==> src/rtl/seq_mult_shift_add.sv <==
// seq_mult_shift_add: sequential shift-and-add unsigned multiplier.
// WIDTH-bit operands are captured in parallel on start. The 2*WIDTH-bit
// product is built over WIDTH iterations in an {C,ACC,Q} shift register.
// Optional feature macro: EARLY_DONE_EN. When it is defined, the block
// finishes early once the remaining multiplier bits are all zero.
module seq_mult_shift_add #(
    parameter int unsigned WIDTH = 8
) (
    input  logic                 i_clk,
    input  logic                 i_rst_n,
    input  logic                 start,
    input  logic [WIDTH-1:0]     a_in,
    input  logic [WIDTH-1:0]     b_in,
    output logic                 busy,
    output logic                 done,
    output logic [2*WIDTH-1:0]   product,
    output logic [WIDTH-1:0]     out_acc_reg,
    output logic [WIDTH-1:0]     out_q_reg,
    output logic [1:0]           p_state
);

    localparam int unsigned CNT_W = $clog2(WIDTH + 1);
    localparam int unsigned PW    = 2 * WIDTH;

    typedef enum logic [1:0] {
        S_IDLE = 2'b00,
        S_CALC = 2'b01,
        S_DONE = 2'b10
    } state_t;

    state_t             state_q,   state_d;
    logic [WIDTH-1:0]   m_q,       m_d;
    logic [WIDTH-1:0]   acc_q,     acc_d;
    logic [WIDTH-1:0]   q_q,       q_d;
    logic               c_q,       c_d;
    logic [CNT_W-1:0]   cnt_q,     cnt_d;
    logic [PW-1:0]      product_q, product_d;
    logic               done_q,    done_d;
    logic               busy_q,    busy_d;

    logic [WIDTH:0]     sum_c;
    logic [PW:0]        shifted_c;
    logic               go_done_c;

`ifdef EARLY_DONE_EN
    logic [WIDTH-1:0]   low_mask_c;
    logic               early_c;
    logic [PW-1:0]      aligned_c;

    // Unconsumed multiplier bits and the single-step alignment shift
    always_comb begin
        low_mask_c = '0;
        for (int i = 0; i < int'(WIDTH); i++) begin
            low_mask_c[i] = (CNT_W'(i) < cnt_q);
        end
        early_c   = ((q_q & low_mask_c) == '0);
        aligned_c = {acc_q, q_q} >> cnt_q;
    end
`endif

    // One add/shift iteration of the datapath, full carry kept
    always_comb begin
        sum_c     = {c_q, acc_q} + {1'b0, (q_q[0] ? m_q : {WIDTH{1'b0}})};
        shifted_c = {sum_c, q_q} >> 1;
    end

    // Next-state and datapath control
    always_comb begin
        state_d   = state_q;
        m_d       = m_q;
        acc_d     = acc_q;
        q_d       = q_q;
        c_d       = c_q;
        cnt_d     = cnt_q;
        product_d = product_q;
        done_d    = 1'b0;
        go_done_c = 1'b0;

        case (state_q)
            S_IDLE: begin
                if (start) begin
                    m_d     = a_in;
                    q_d     = b_in;
                    acc_d   = '0;
                    c_d     = 1'b0;
                    cnt_d   = CNT_W'(WIDTH);
                    state_d = S_CALC;
                end
            end
            S_CALC: begin
                c_d   = shifted_c[PW];
                acc_d = shifted_c[PW-1:WIDTH];
                q_d   = shifted_c[WIDTH-1:0];
                cnt_d = cnt_q - CNT_W'(1);
                if (cnt_q == CNT_W'(1)) begin
                    go_done_c = 1'b1;
                end
`ifdef EARLY_DONE_EN
                if (early_c) begin
                    c_d       = 1'b0;
                    acc_d     = aligned_c[PW-1:WIDTH];
                    q_d       = aligned_c[WIDTH-1:0];
                    cnt_d     = '0;
                    go_done_c = 1'b1;
                end
`endif
                if (go_done_c) begin
                    state_d   = S_DONE;
                    product_d = {acc_d, q_d};
                    done_d    = 1'b1;
                end
            end
            S_DONE: begin
                state_d = S_IDLE;
            end
            default: begin
                state_d = S_IDLE;
            end
        endcase

        busy_d = (state_d != S_IDLE);
    end

    // State and datapath registers, async active-low clear
    always_ff @(posedge i_clk or negedge i_rst_n) begin
        if (!i_rst_n) begin
            state_q   <= S_IDLE;
            m_q       <= '0;
            acc_q     <= '0;
            q_q       <= '0;
            c_q       <= 1'b0;
            cnt_q     <= '0;
            product_q <= '0;
            done_q    <= 1'b0;
            busy_q    <= 1'b0;
        end else begin
            state_q   <= state_d;
            m_q       <= m_d;
            acc_q     <= acc_d;
            q_q       <= q_d;
            c_q       <= c_d;
            cnt_q     <= cnt_d;
            product_q <= product_d;
            done_q    <= done_d;
            busy_q    <= busy_d;
        end
    end

    assign busy        = busy_q;
    assign done        = done_q;
    assign product     = product_q;
    assign out_acc_reg = acc_q;
    assign out_q_reg   = q_q;
    assign p_state     = state_q;

endmodule

==> config.mk <==
export PLATFORM = ihp-sg13g2
export DESIGN_NAME = seq_mult_shift_add
export DESIGN_NICKNAME = d
export VERILOG_FILES = /design/src/rtl/seq_mult_shift_add.sv
export SDC_FILE = /design/constraint.sdc
export NUM_CORES = 1
export LEC_CHECK = 0
export ABC_AREA = 1
export BUFFER_PORTS_ARGS = -buffer_cell sg13g2_buf_2
export CORE_MARGIN = 20
export CORE_UTILIZATION = 25
export CTS_BUF_LIST = sg13g2_buf_8 sg13g2_buf_16
export DETAILED_ROUTE_END_ITERATION = 10
export PLACE_DENSITY = 0.53
export SYNTH_ARGS = -nofsm -noshare
export SYNTH_HDL_FRONTEND = slang
export SYNTH_SLANG_ARGS = --single-unit
==> constraint.sdc <==
create_clock -name i_clk -period 1.5 [get_ports i_clk]
set_input_delay 0.15 -clock i_clk [delete_from_list [all_inputs] [get_ports i_clk]]
set_output_delay 0.15 -clock i_clk [all_outputs]
set_load 0.005 [all_outputs]
* Yosys cells after proc, flatten, opt, wreduce, memory -nomap -nowiden
Index checks and enable logic that the tools add are counted.
** Storage, ports and cells
- Register bits after elaboration :: 49
- Latch bits :: 0
- Memory bits (writable) :: 0
- Memory bits (read-only) :: 0
- Bits of input ports :: 19
- Output and inout port bits :: 36
- Word-level logic and storage cells :: 36
- Memories :: 0
** Operators by class
- Add/sub/neg operators :: 2
- Multipliers :: 0
- Divide/modulo/power cells :: 0
- $lt $le $gt $ge :: 0
- Equal/unequal tests :: 3
- Shifts and indexed selects :: 0
- Muxes and demuxes :: 16
- Bitwise gates (word level) :: 0
- Reduce and logical (&&, ||, !) cells :: 6
** Operators by type and width (count)
- $pmux 8 s2 :: 2
- $mux 8 :: 3
- $add 9x8->9 :: 1
- $pmux 4 s2 :: 1
- $reduce_and 2->1 :: 3
- $mux 1 :: 5
- $eq 4x1->1 const B :: 1
- $mux 2 :: 2
- $mux 4 :: 1
- $pmux 2 s2 :: 1
- $reduce_bool 2->1 :: 2
- $sub 4x1->4 const B :: 1
- $eq 2x1->1 const B :: 1
- $logic_not 2->1 :: 1
- $ne 2x2->1 const B :: 1
- $pmux 1 s2 :: 1

* Longest topological paths before layout
Gate-level depths: netlist of run 1.
- Depth after elaboration :: 6
- Gate-level depth with buffers :: 17
- Gate-level depth less buffers :: 16

* Worst setup path before layout of run 1
OpenSTA, ideal clock, no wires.
- Kind :: reg-to-reg
- From :: reg q_q[0], in the netlist out_q_reg[0]
- To :: reg product_q[15], in the netlist product[15]
- Setup time :: 0.118 ns
- Data arrival time :: 1.211 ns
- Data required time :: 1.382 ns
- Slack :: 0.171 ns
- Stages on the path, launching flop included :: 18
- Path buffers :: 1
- Clock period less this slack :: 1.329 ns
- Path through :: dfrbpq_1 buf_16 nand3_1 o21ai_1 nand2_1 nand2_2 nand2_2 nand2_2 nand2_2 nand2_2 nand2_2 nand2_2 nand2_2 nand2_2 nand2_2 nand2_2 nand2_1 nand2_1
** On the way
- Cells in the longest elaborated chain, start to end :: 2
** Ends and longest elaborated chain
- start, declared :: line 34 : logic [WIDTH-1:0] q_q, q_d;
- start signal, assigned :: line 140 : q_q <= q_d;
- $mux 8 :: line 63 : sum_c = {c_q, acc_q} + {1'b0, (q_q[0] ? m_q : {WIDTH{1'b0}})};
- $add 9x8->9 :: line 63
- end signal, assigned :: line 143 : product_q <= product_d;
- end, declared :: line 37 : logic [PW-1:0] product_q, product_d;
Every way passes these cells.
A chain may end at the register's enable or synchronous reset.

* Worst setup path in the final report of run 1
Ends and elaborated chain as after synthesis.

==> run summary, run 1 <==
The flow ran to the end, and the final reports show no timing, DRC or antenna violations. The summed negative setup slack over all endpoints came out at 0 ns. The sort of element at the end of the critical path is a flop. For this design, the slowest cell found on the critical path is dfrbpq_2.

The worst slack after detailed placement came out at 0.0952 ns. The tree is rooted in a buf_8. The congestion estimate from routability-driven global placement came to 0.512. The parity-gate share of the synthesized area counting xor and xnor cells came out at 2.55%. The final hold violation count came out at 0. The effective utilization at floorplan is 26.2%.

The number of maximum-capacitance violations is 0. The startpoint kind of the worst setup timing path is a flop. The vertical die dimension is 166 µm. After synthesis, the cell types taking the most area are dfrbpq_1 58%, nand2_1 7.8%, mux2_1 7.3%. The dominant register cell in the synthesized netlist is dfrbpq_1. The count of nets left with antenna violations once routing finished came out at 0. The commonest cells after synthesis are 47 x dfrbpq_1, 43 x nand2_1, 22 x nand3_1.

The post-CTS clock slew at the launch and capture registers of the worst setup and hold paths is 0.03 ns. The total wirelength of the detailed-routed design is 7.97 mm. The mean cell area of the mapped netlist came out at 18.7 µm². The internal portion of the total power is 0.00353 W. The share of total power in the clock network came out at 15.9%. In this run the count of I/O pins placed on the die edge is 55. The worst hold path belongs to the class in -> reg. The detail-routed via count per cell is 5.60. Counting every sink on the clock net gives 47. The total number of nets in the final design came out at 311. The number of max-fanout violations in the final report came to 0. After detailed routing, the average wire length per cell comes to 27.4 µm. The vias after detailed routing is 1631. The number of iterations in the first detailed-routing pass is 4. The post-synthesis cell area came out at 3990 µm². The number of buffers on the longest clock path came out at 2. The worst-case IR drop observed on VDD is 9.44 mV.

The clock skew after layout is 0.00244 ns. The portion of total power attributed to sequential cells came out at 58.1%. The floorplan die area is 27600 µm². The cell that appears most often on the critical path is nand2_2.

The top cell type by area accounts for 57.8% of the synthesized area. The floorplan row count came out at 32. Walking the worst path, the cells encountered are buf_2 -> nand3_1 -> nor2b_1 -> nand2_1 -> nand2_2 -> nand2_2 -> nand2_2 -> nand2_2 -> nand2_2 -> nand2_2 -> nand2_2 -> nand2_2 -> nand2_2 -> nand2_2 -> nand2_2 -> nand2_1 -> nand2_1.

The smallest setup slack after layout came out at 0.145 ns. The register with the most flip-flops in the layout has 16 of them. The post-route netlist has 29.9% of its cells at a drive strength greater than 1.

The total power density per cell area came out at 1000 nW/µm². The area inside the core boundary is 15200 µm². The maximum frequency from static timing analysis came out at 738 MHz.

The start-to-end type of the worst setup path is reg -> reg. The required arrival time at the worst endpoint came out at 1.56 ns. By instance count, the leading cell after synthesis is dfrbpq_1. The number of warnings issued by yosys came out at 1.

The count of final max-slew check failures came out at 0. The basic-gate share of the synthesized area counting and, or, nand and nor cells came out at 21.1%. The startpoint of the tightest hold check path is a_in[7]. The slew at the pin with the worst max-slew slack came out at 0.262 ns. Summed over all nets, the switching power comes to 0.00117 W. Detailed placement ended at an HPWL of 6.18 mm. The post-synthesis to final-layout area growth is 17.8%. The TritonCTS clock tree is built. The final period utilization is 90.3%. The post-synth net total came out at 232.

The combinational power share came out at 26.1%. The number of levels in the clock H-tree came out at 3. The synthesis-stage register bit count came out at 47. Setup repair after global routing left no endpoint under its margin. The pin count of the biggest net entering global routing is 9. The cell type with the highest aggregate area in the netlist is dfrbpq_1. The portion of the post-synthesis area used by sequential elements is 57.8%.

The global-route wire length before repair is 12.2 mm. The number of remaining DRC errors is 0. Data arrives at the worst endpoint at 1.41 ns. The top fanout value on the critical path is 7.

After the first detailed-routing iteration, the DRC count stood at 66. After synthesis, the largest family of logic cells by area is simple AND/OR/NAND/NOR gates. The share of cell area taken by muxes after synthesis is 7.28%. The worst register-to-register path begins at out_q_reg[0].

The via count of the first global-routing pass is 1749. The peak per-stage delay on the critical path came out at 0.21 ns. The horizontal die dimension is 166 µm. Net switching is 24.9% of the power. The number of different library cells used by synthesis comes to 19.

The cell count after synthesis is 213. In this run the tightest slew margin relative to its limit is 89.5%. The number of tap cells inserted is 0.

Tracing the worst setup path back leads to its startpoint at out_q_reg[0]. The total grt overflow is 0. The count of antenna diodes in the layout is 0. The count of endpoints failing setup in the final report came out at 0. Clock tree synthesis inserted a total of 9 buffers. The clock network latency to the later pin of the worst-skew pair came out at 0.17 ns. For this design the static power due to leakage is 677 nW. For this run, the total global-route usage over all layers was measured as 4.07%. The clock period minus worst slack came out at 1.35 ns. The initial antenna violation count came out at 0. The number of I/O port buffers came out at 54. The share of the synthesized area in compound gates (AO/OA/AOI/OAI) is 5.23%.
==> per-layer routing <==
| metal | up-vias | routed length [µm] | part of all wire [%] | global-route usage, % |
|---|---|---|---|---|
| Metal5 | - | 0 | 0 | 0 |
| Metal4 | 0 | 73 | 0.92 | 0 |
| Metal3 | 14 | 3700 | 47 | 6.85 |
| Metal2 | 724 | 4190 | 53 | 9.76 |
| Metal1 | 893 | - | - | - |
==> cell usage in the layout, fill, tap and decap left out <==
master and n:
buf_2 61, buf_1 16, nor2_1 13, nand2_2 12, a21oi_1 15, dfrbpq_2 1
buf_8 9, nor2b_1 3, o21ai_1 8, nor2b_2 4, nor3_1 2, nand3_1 22
xnor2_1 6, dfrbpq_1 46, nand2b_1 1, nand2_1 43, mux2_1 16, inv_1 12
xor2_1 1
==> power by group through the flow <==
stage	registers (W)	logic, W	clock network (W)
6_report	0.00273	0.00123	0.000746
5_1_grt	0.00279	0.00139	0.000804
4_1_cts	0.00274	0.00125	0.000763
3_5_place_dp	0.00275	0.00125	0
3_3_place_gp	0.00274	0.00125	0
2_1_floorplan	0.00269	0.000836	0
==> final timing paths <==
kind                                     to  slack, ns  depth (start not counted)
worst min register to register     cnt_q[3]       0.29                          1
worst max-delay path            product[15]       0.15                         17
worst max register to register  product[15]       0.15                         17
max in group asynchronous        product[9]       0.83                          3
worst min-delay path                 m_q[7]       0.17                          2
min in group asynchronous              busy       0.20                          1
==> critical path, delay by kind of cell (launching register included) <==
family	cells	cell delay [ns]
simple gates	16	0.92
flops	1	0.21
buf+inv	1	0.10
==> metrics by stage <==
stage / std cells / power, W / hold WS (ns) / utilization, % / cell area, µm²
after floorplan: 213 / 0.00352 / 0.247 / - / 3990
after global placement: 280 / 0.00399 / 0.276 / 29.3 / 4460
after detailed placement: 280 / 0.00400 / 0.284 / 29.3 / 4460
after CTS: 290 / 0.00476 / 0.152 / 30.8 / 4680
after global routing: 291 / 0.00499 / 0.150 / 30.9 / 4690
final: 291 / 0.00470 / 0.166 / 30.9 / 4690
==> timing repair <==
item | CTS | global route
hold buffers | 0 | 0
setup buffers | 0 | 1
setup endpoints to repair | 0 | 6
gates resized for setup | 0 | 3
==> logic make-up (layout without fill, tap and decap cells) <==
logic type,after synthesis,in the layout
compound gates,23,23
xor+xnor,7,7
buf+inv,20,98
flops,47,47
mux,16,16
simple gates,100,100
==> final cells by class <==
type                            instances  area (µm²)
Multi-Input combinational cell        146        1440
Clock buffer                            9         212
Fill cell                            1043       10500
Sequential cell                        47        2300
Clock inverter                          1        5.44
Timing Repair Buffer                   77         670
Inverter                               11        59.9
(Power assumes the default switching activity.)
==> run 2, diff against run 1 <==
--- a/config.mk
+++ b/config.mk
@@ -12,6 +12,7 @@
 export CTS_BUF_LIST = sg13g2_buf_8 sg13g2_buf_16
 export DETAILED_ROUTE_END_ITERATION = 10
 export PLACE_DENSITY = 0.53
+export SKIP_CTS_REPAIR_TIMING = 1
 export SYNTH_ARGS = -nofsm -noshare
 export SYNTH_HDL_FRONTEND = slang
 export SYNTH_SLANG_ARGS = --single-unit
==> constraint.sdc (replaced) <==
create_clock -name i_clk -period 1.5 [get_ports i_clk]
set_input_delay 0.3 -clock i_clk [delete_from_list [all_inputs] [get_ports i_clk]]
set_output_delay 0.3 -clock i_clk [all_outputs]
set_load 0.005 [all_outputs]
==> run 2 against run 1 <==
Against the previous run:
- register-to-register slack is essentially flat
- via count is the same
- flip-flop and latch count is the same
- cell area is essentially flat
- wire length shrank 1.1%
- fmax grew 1.0%
- total power is essentially flat
==> run summary, run 2 (synthesis gave the netlist of run 1 again) <==
The final hold violation count came out at 0. The total number of nets in the final design came out at 311. The share of total power in the clock network is 15.9%.

Power spread over the standard cell area amounts to 1000 nW/µm². The routability congestion estimate came out at 0.505. The clock network latency to the later pin of the worst-skew pair is 0.17 ns.

The detail-routed via count per cell came out at 5.60. The combined global-route utilization of all metal layers is 4.02%. Counting the buffers created by CTS gives 9. The launch instance of the worst register-to-register path is out_q_reg[0].

The number of max-fanout violations in the final report came to 0. The post-detailed-placement cell area came out at 4460 µm². For this run, the slowest stage of the critical path takes 0.22 ns. The tool flagged a number of max-cap violations equal to 0. The fraction of layout instances using a drive strength above 1 is 29.2%. The root buffer cell chosen for the clock tree is buf_8. For this run the aggregate overflow at the end of global routing stands at 0. The global-route wire length before repair came out at 12.0 mm. The top fanout value on the critical path came out at 7.

The required arrival time at the worst endpoint came out at 1.56 ns. The library cells used most frequently in the layout, excluding fill and tap cells, are 58 x buf_2, 46 x dfrbpq_1, 43 x nand2_1. The largest vdd supply drop came out at 14.6 mV. For this block, the initial DRC count from the detailed router was 43. The critical path in this run is classified as reg -> reg. The repair_antennas step left the layout with diodes totalling 0. The analysis attributes to cell leakage a power of 680 nW.

The slowest stage of the critical path belongs to the cell dfrbpq_2. The I/O pin count is 55. The total of fill cells in the finished design is 1025. The die is 166 µm wide. The number of standard cells in the layout, taps in and fillers out is 291.

Walking the worst path, the cells encountered are buf_2 -> nand3_1 -> nor2b_2 -> nand2_1 -> nand2_2 -> nand2_2 -> nand2_2 -> nand2_2 -> nand2_2 -> nand2_2 -> nand2_2 -> nand2_2 -> nand2_2 -> nand2_2 -> nand2_2 -> nand2_1 -> nand2_1. For the final routed database, the setup TNS stands at 0 ns. Subtracting the final worst setup slack from the clock period gives 1.34 ns.

The worst slack after detailed placement is 0.0808 ns. Setup violations remaining at the end of the flow were counted as 0. The combinational power share came out at 26.1%.

The floorplan row count came out at 32. Leaving out fill and tap cells, the most frequent cell in the layout is buf_2. The number of buffers on the longest clock path came out at 2. Summing all flip-flop and latch instances after layout gives 2300 µm². The post-synthesis to final-layout area growth came out at 17.7%. The final critical path takes up 89.4% of the cycle. The final hold slack came out at 0.285 ns. The sink count of the clock tree is 47. The detail route stage leaves a number of antenna-violating nets equal to 0. STA classifies the critical path endpoint as a flop. The maximum frequency from static timing analysis came out at 746 MHz. The final design area excluding fillers came out at 4690 µm². The count of final max-slew check failures is 0. The portion of total power attributed to sequential cells is 58.0%. The via count of the first global-routing pass came to 1768. The total internal power is 0.00353 W.

The pin count of the biggest net entering global routing is 9. Among the stages of the critical path, the cell type that occurs most often is nand2_2. The worst pin sits at a relative slew slack of 90.0%. The total wirelength of the detailed-routed design is 7.88 mm. The number of I/O port buffers came out at 54. The number of flip-flops under the largest register name is 16. The vias after detailed routing is 1631. The min-delay analysis places its worst path in the category reg -> reg. The area inside the core boundary is 15200 µm². The switching share of total power is 24.9%. The floorplan step defined a die boundary enclosing 27600 µm². The TritonCTS clock tree is built. The multi-input logic area is 1450 µm².

The slew at the pin with the worst max-slew slack is 0.250 ns. Setup repair after global routing left no endpoint under its margin. The number of tap cells inserted came out at 0. The run finished with clean final reports. The post-CTS clock slew at the launch and capture registers of the worst setup and hold paths is 0.03 ns. Dividing the detail-routed wire length by the instance count gives 27.1 µm. The power spent charging and discharging nets came out at 0.00117 W. The die is 166 µm tall. The initial antenna violation count is 0. The worst setup path startpoint is out_q_reg[0]. The startpoint of the tightest hold check path is cnt_q[3].

The number of levels in the clock H-tree is 3. The number of iterations in the first detailed-routing pass is 4. The startpoint kind of the worst setup timing path is a flop.

The number of placed instances, taps included, is 280. After detailed routing, the number of remaining DRC violations is 0. The effective utilization at floorplan came out at 26.2%. The post-DP HPWL came out at 6.18 mm. The smallest setup slack after layout is 0.159 ns. Data on the critical path arrives at its endpoint at 1.40 ns. The clock skew after layout is 0.00370 ns.
-- run 2: changes by cell type in the layout (fill, tap and decap cells not counted) --
cell     previous run  this run
nor2b_2             4         5
buf_2              61        58
buf_1              16        19
nor2b_1             3         2
-- run 2: path summary, 6_finish.rpt --
kind / end / slack, ns / cells past startpoint
max in group asynchronous: product[9] / 0.69 / 3
hold reg to reg: cnt_q[3] / 0.29 / 1
setup reg to reg: product[15] / 0.16 / 17
hold / removal: cnt_q[3] / 0.29 / 1
min in group asynchronous: cnt_q[2] / 0.33 / 1
setup / recovery: product[15] / 0.16 / 17
-- run 2: final cells by class --
type | count | area share [%]
clock buffers | 9 | 4.52
clock inverters | 1 | 0.116
inverters | 11 | 1.28
multi-input cells | 146 | 30.8
flip-flops and latches | 47 | 49.1
repair buffers | 77 | 14.2
-- run 2: worst max-delay path, delay by kind of cell, from the launching register on --
family,cells,cell delay [ns]
DFF,1,0.22
and+or+nand+nor,16,0.92
buffers and inverters,1,0.11
-- run 2: through the flow --
step	utilization (%)	power, W
after floorplan	-	0.00352
after global placement	29.3	0.00398
after detailed placement	29.3	0.00400
after CTS	30.7	0.00477
after global routing	30.8	0.00499
final	30.8	0.00470
-- run 2: metal layers --
metal | share of wire [%] | GRT usage (%) | vias to the layer above | wire [µm]
Metal1 | - | - | 893 | -
Metal2 | 52 | 9.56 | 726 | 4130
Metal3 | 47 | 6.80 | 12 | 3700
Metal4 | 0.58 | 0 | 0 | 46
Metal5 | 0 | 0 | - | 0
-- run 2: power by group through the flow --
stage	logic [W]	registers (W)	clock network [W]
2_1_floorplan	0.000836	0.00269	0
3_3_place_gp	0.00124	0.00274	0
3_5_place_dp	0.00125	0.00275	0
4_1_cts	0.00126	0.00273	0.000772
5_1_grt	0.00140	0.00278	0.000816
6_report	0.00123	0.00273	0.000749
==> run 3, diff against run 2 <==
--- a/config.mk
+++ b/config.mk
@@ -12,6 +12,7 @@
 export CTS_BUF_LIST = sg13g2_buf_8 sg13g2_buf_16
 export DETAILED_ROUTE_END_ITERATION = 10
 export PLACE_DENSITY = 0.53
+export SETUP_SLACK_MARGIN = 0.2
 export SKIP_CTS_REPAIR_TIMING = 1
 export SYNTH_ARGS = -nofsm -noshare
 export SYNTH_HDL_FRONTEND = slang
==> run 3 against run 2 <==
Against the previous run:
- critical path depth decreased by 3
- clock skew decreased by 0.0011 ns
- total power increased by 1.7%
- combinational power increased by 4%
- fmax increased by 1.4%
- flip-flop and latch count unchanged
- count of clock-buffer cells in the layout unchanged
- global-route usage decreased by 0.056 points
- register-to-register slack improved by 0.02 ns
- cell area increased by 3.2%
- die area unchanged
- largest power group unchanged
==> run summary, run 3 (synthesis gave the netlist of run 1 again) <==
The flow ran to the end, and the final reports show no timing, DRC or antenna violations. The area growth from synthesis to layout is 21.5%. The number of max-fanout violations in the final report was 0. The congestion estimate from routability-driven global placement came to 0.505. After the flow finishes, the layout carries non-filler instances totaling 305. The worst-case IR drop observed on VDD is 6.17 mV. The start-to-end type of the worst setup path is reg -> reg. In this run the tightest slew margin relative to its limit is 87.6%. Once layout is done, the placed cells without fillers occupy 4840 µm².

Power spread over the standard cell area amounts to 988 nW/µm². The smallest setup slack after layout came out at 0.178 ns. The number of tap cells inserted is 0. In this run, CTS created clock tree buffers numbering 9.

At the later pin of the worst-skew pair, clock insertion delay measures 0.17 ns. The sink count of the clock tree came out at 47. TritonCTS built the clock tree.

The top fanout value on the critical path is 7. The final hold violation count came to 0. The post-placement cell count is 284. The floorplan row count is 32.

The detail-routed via count per cell is 5.45. The peak per-stage delay on the critical path came out at 0.22 ns. In this design, the largest share of critical-path delay is due to simple AND/OR/NAND/NOR gates. The first global-routing pass estimated 11.8 mm of wire. The maximum frequency from static timing analysis came out at 756 MHz. The I/O pin count is 55. The total wirelength of the detailed-routed design is 7.89 mm.

Once placement finished, the instance area stood at 4520 µm². Among all stages on the critical path, the largest delay is contributed by dfrbpq_2. The tree is rooted in a buf_8. The effective utilization at floorplan is 26.2%. The share of total power in the clock network came out at 16.2%.

For this block, the initial DRC count from the detailed router was 60. The count of endpoints failing setup in the final report came out at 0. At the pin with the least slew margin, the transition time is 0.311 ns.

Leaving out fill and tap cells, the most frequent cells in the layout are 56 x buf_2, 45 x dfrbpq_1, 41 x nand2_1. The combined global-route utilization of all metal layers came out at 3.96%. The clock skew after layout came out at 0.00260 ns.

The sort of element at the end of the critical path is a flop. The pin count of the biggest net entering global routing came out at 9. The layout has 1021 filler cells.

By instance count, the cell type seen most on the critical path is nand2_2. The summed negative setup slack over all endpoints is 0 ns. The die covers 27600 µm². The number of iterations in the first detailed-routing pass is 4. The tool flagged a number of max-cap violations equal to 0. The startpoint kind of the worst setup timing path is a flop. Setup repair after global routing could not meet its margin everywhere. The combinational power share came out at 26.7%.

The fraction of layout instances using a drive strength above 1 came out at 29.5%. Across all layers, the routed design uses 1663 vias. The switching share of total power came out at 25.0%. Summed over all layers, the global routing overflow is 0. Leaving out fill and tap cells, the most frequent cell in the layout is buf_2. The via count of the first global-routing pass came to 1732.

The initial antenna violation count is 0. The routed length per placed instance is 25.9 µm. The total number of nets in the final design came out at 319. Subtracting the final worst setup slack from the clock period gives 1.32 ns.

In the routed design, unresolved DRC markers number 0. The final period utilization is 88.2%. The number of antenna diodes in the final layout is 0. The number of I/O port buffers is 54.

The final hold slack came out at 0.287 ns. The post-DP HPWL came out at 6.23 mm. The number of flip-flops under the largest register name came out at 16. The portion of total power attributed to sequential cells is 57.1%. Summed over all nets, the switching power comes to 0.00120 W.

OpenSTA, run right after detailed placement, puts the worst setup slack at 0.144 ns. The buffers plus inverters on the worst setup path is 2. The count of final max-slew check failures came to 0. The total internal power came out at 0.00359 W. The number of nets with antenna violations after detailed routing is 0.

Clock-pin slew was measured on the worst setup and hold paths at 0.03 ns. The number of buffers on the longest clock path is 2. The leakage power is 672 nW. The tightest min-delay check is of the reg -> reg type. The area inside the core boundary is 15200 µm². The signal on the critical path passes through buf_8 -> nand3_1 -> nor2b_1 -> nand2_1 -> nand2_2 -> nand2_2 -> nand2_2 -> nand2_2 -> nand2_2 -> nand2_2 -> nand2_2 -> buf_1 -> xnor2_1 -> o21ai_1. Measured along the x axis, the die boundary spans 166 µm. At the worst endpoint, the arrival time is 1.37 ns. The vertical die dimension is 166 µm. The required arrival time at the worst endpoint is 1.55 ns.

The number of levels in the clock H-tree is 3.
-- run 3: cell types whose count changed in the layout (fill, tap and decap cells not counted) --
cell | previous run | this run
buf_8 | 9 | 12
nor2b_2 | 5 | 4
inv_1 | 12 | 17
dfrbpq_2 | 1 | 2
nand2_2 | 12 | 14
buf_2 | 58 | 56
buf_4 | 0 | 1
buf_1 | 19 | 25
dfrbpq_1 | 46 | 45
nand2_1 | 43 | 41
nor2b_1 | 2 | 3
inv_2 | 0 | 1
-- run 3: path summary, 6_finish.rpt --
| check | cells past startpoint | start | slack, ns | to |
|---|---|---|---|---|
| worst max-delay path | 14 | out_q_reg[0] | 0.18 | out_acc_reg[5] |
| worst min-delay path | 1 | cnt_q[3] | 0.29 | cnt_q[3] |
| worst max register to register | 14 | out_q_reg[0] | 0.18 | out_acc_reg[5] |
| worst min register to register | 1 | cnt_q[3] | 0.29 | cnt_q[3] |
| max in group asynchronous | 3 | i_rst_n | 0.71 | out_acc_reg[0] |
| min in group asynchronous | 2 | i_rst_n | 0.49 | cnt_q[2] |
-- run 3: worst reg2reg max path, stage by stage, from the launching register on --
cell,delay (ns)
dfrbpq_2,0.22
buf_8,0.09
nand3_1,0.11
nor2b_1,0.12
nand2_1,0.05
nand2_2,0.06
nand2_2,0.04
nand2_2,0.05
nand2_2,0.04
nand2_2,0.06
nand2_2,0.04
nand2_2,0.05
buf_1,0.08
xnor2_1,0.11
o21ai_1,0.09
-- run 3: power groups by stage --
stage               Sequential, W  Clock, W  Combinational [W]
floorplan                 0.00269         0           0.000836
global placement          0.00274         0            0.00126
detailed placement        0.00275         0            0.00127
CTS                       0.00274  0.000797            0.00128
global route              0.00278  0.000843            0.00144
finish                    0.00273  0.000775            0.00128
-- run 3: stage by stage --
| step | util [%] | power [W] |
|---|---|---|
| global route | 31.8 | 0.00507 |
| finish | 31.8 | 0.00478 |
| floorplan | - | 0.00352 |
| CTS | 31.4 | 0.00481 |
| detailed placement | 29.7 | 0.00402 |
| global placement | 29.7 | 0.00400 |
-- run 3: per-layer routing --
layer | wire, µm | track usage (%) | up-vias
Metal5 | 0 | 0 | -
Metal4 | 45 | 0 | 0
Metal3 | 3620 | 6.45 | 6
Metal2 | 4220 | 9.77 | 735
Metal1 | - | - | 922
-- run 3: cell type report --
cell class                 count  area, µm²  share of cell area [%]
clock buffer                   9        212                    4.38
timing repair buffer          85        775                    16.0
clock inverter                 7       38.1                   0.787
multi-input combinational    146       1450                    29.9
sequential                    47       2310                    47.6
inverter                      11       61.7                    1.27
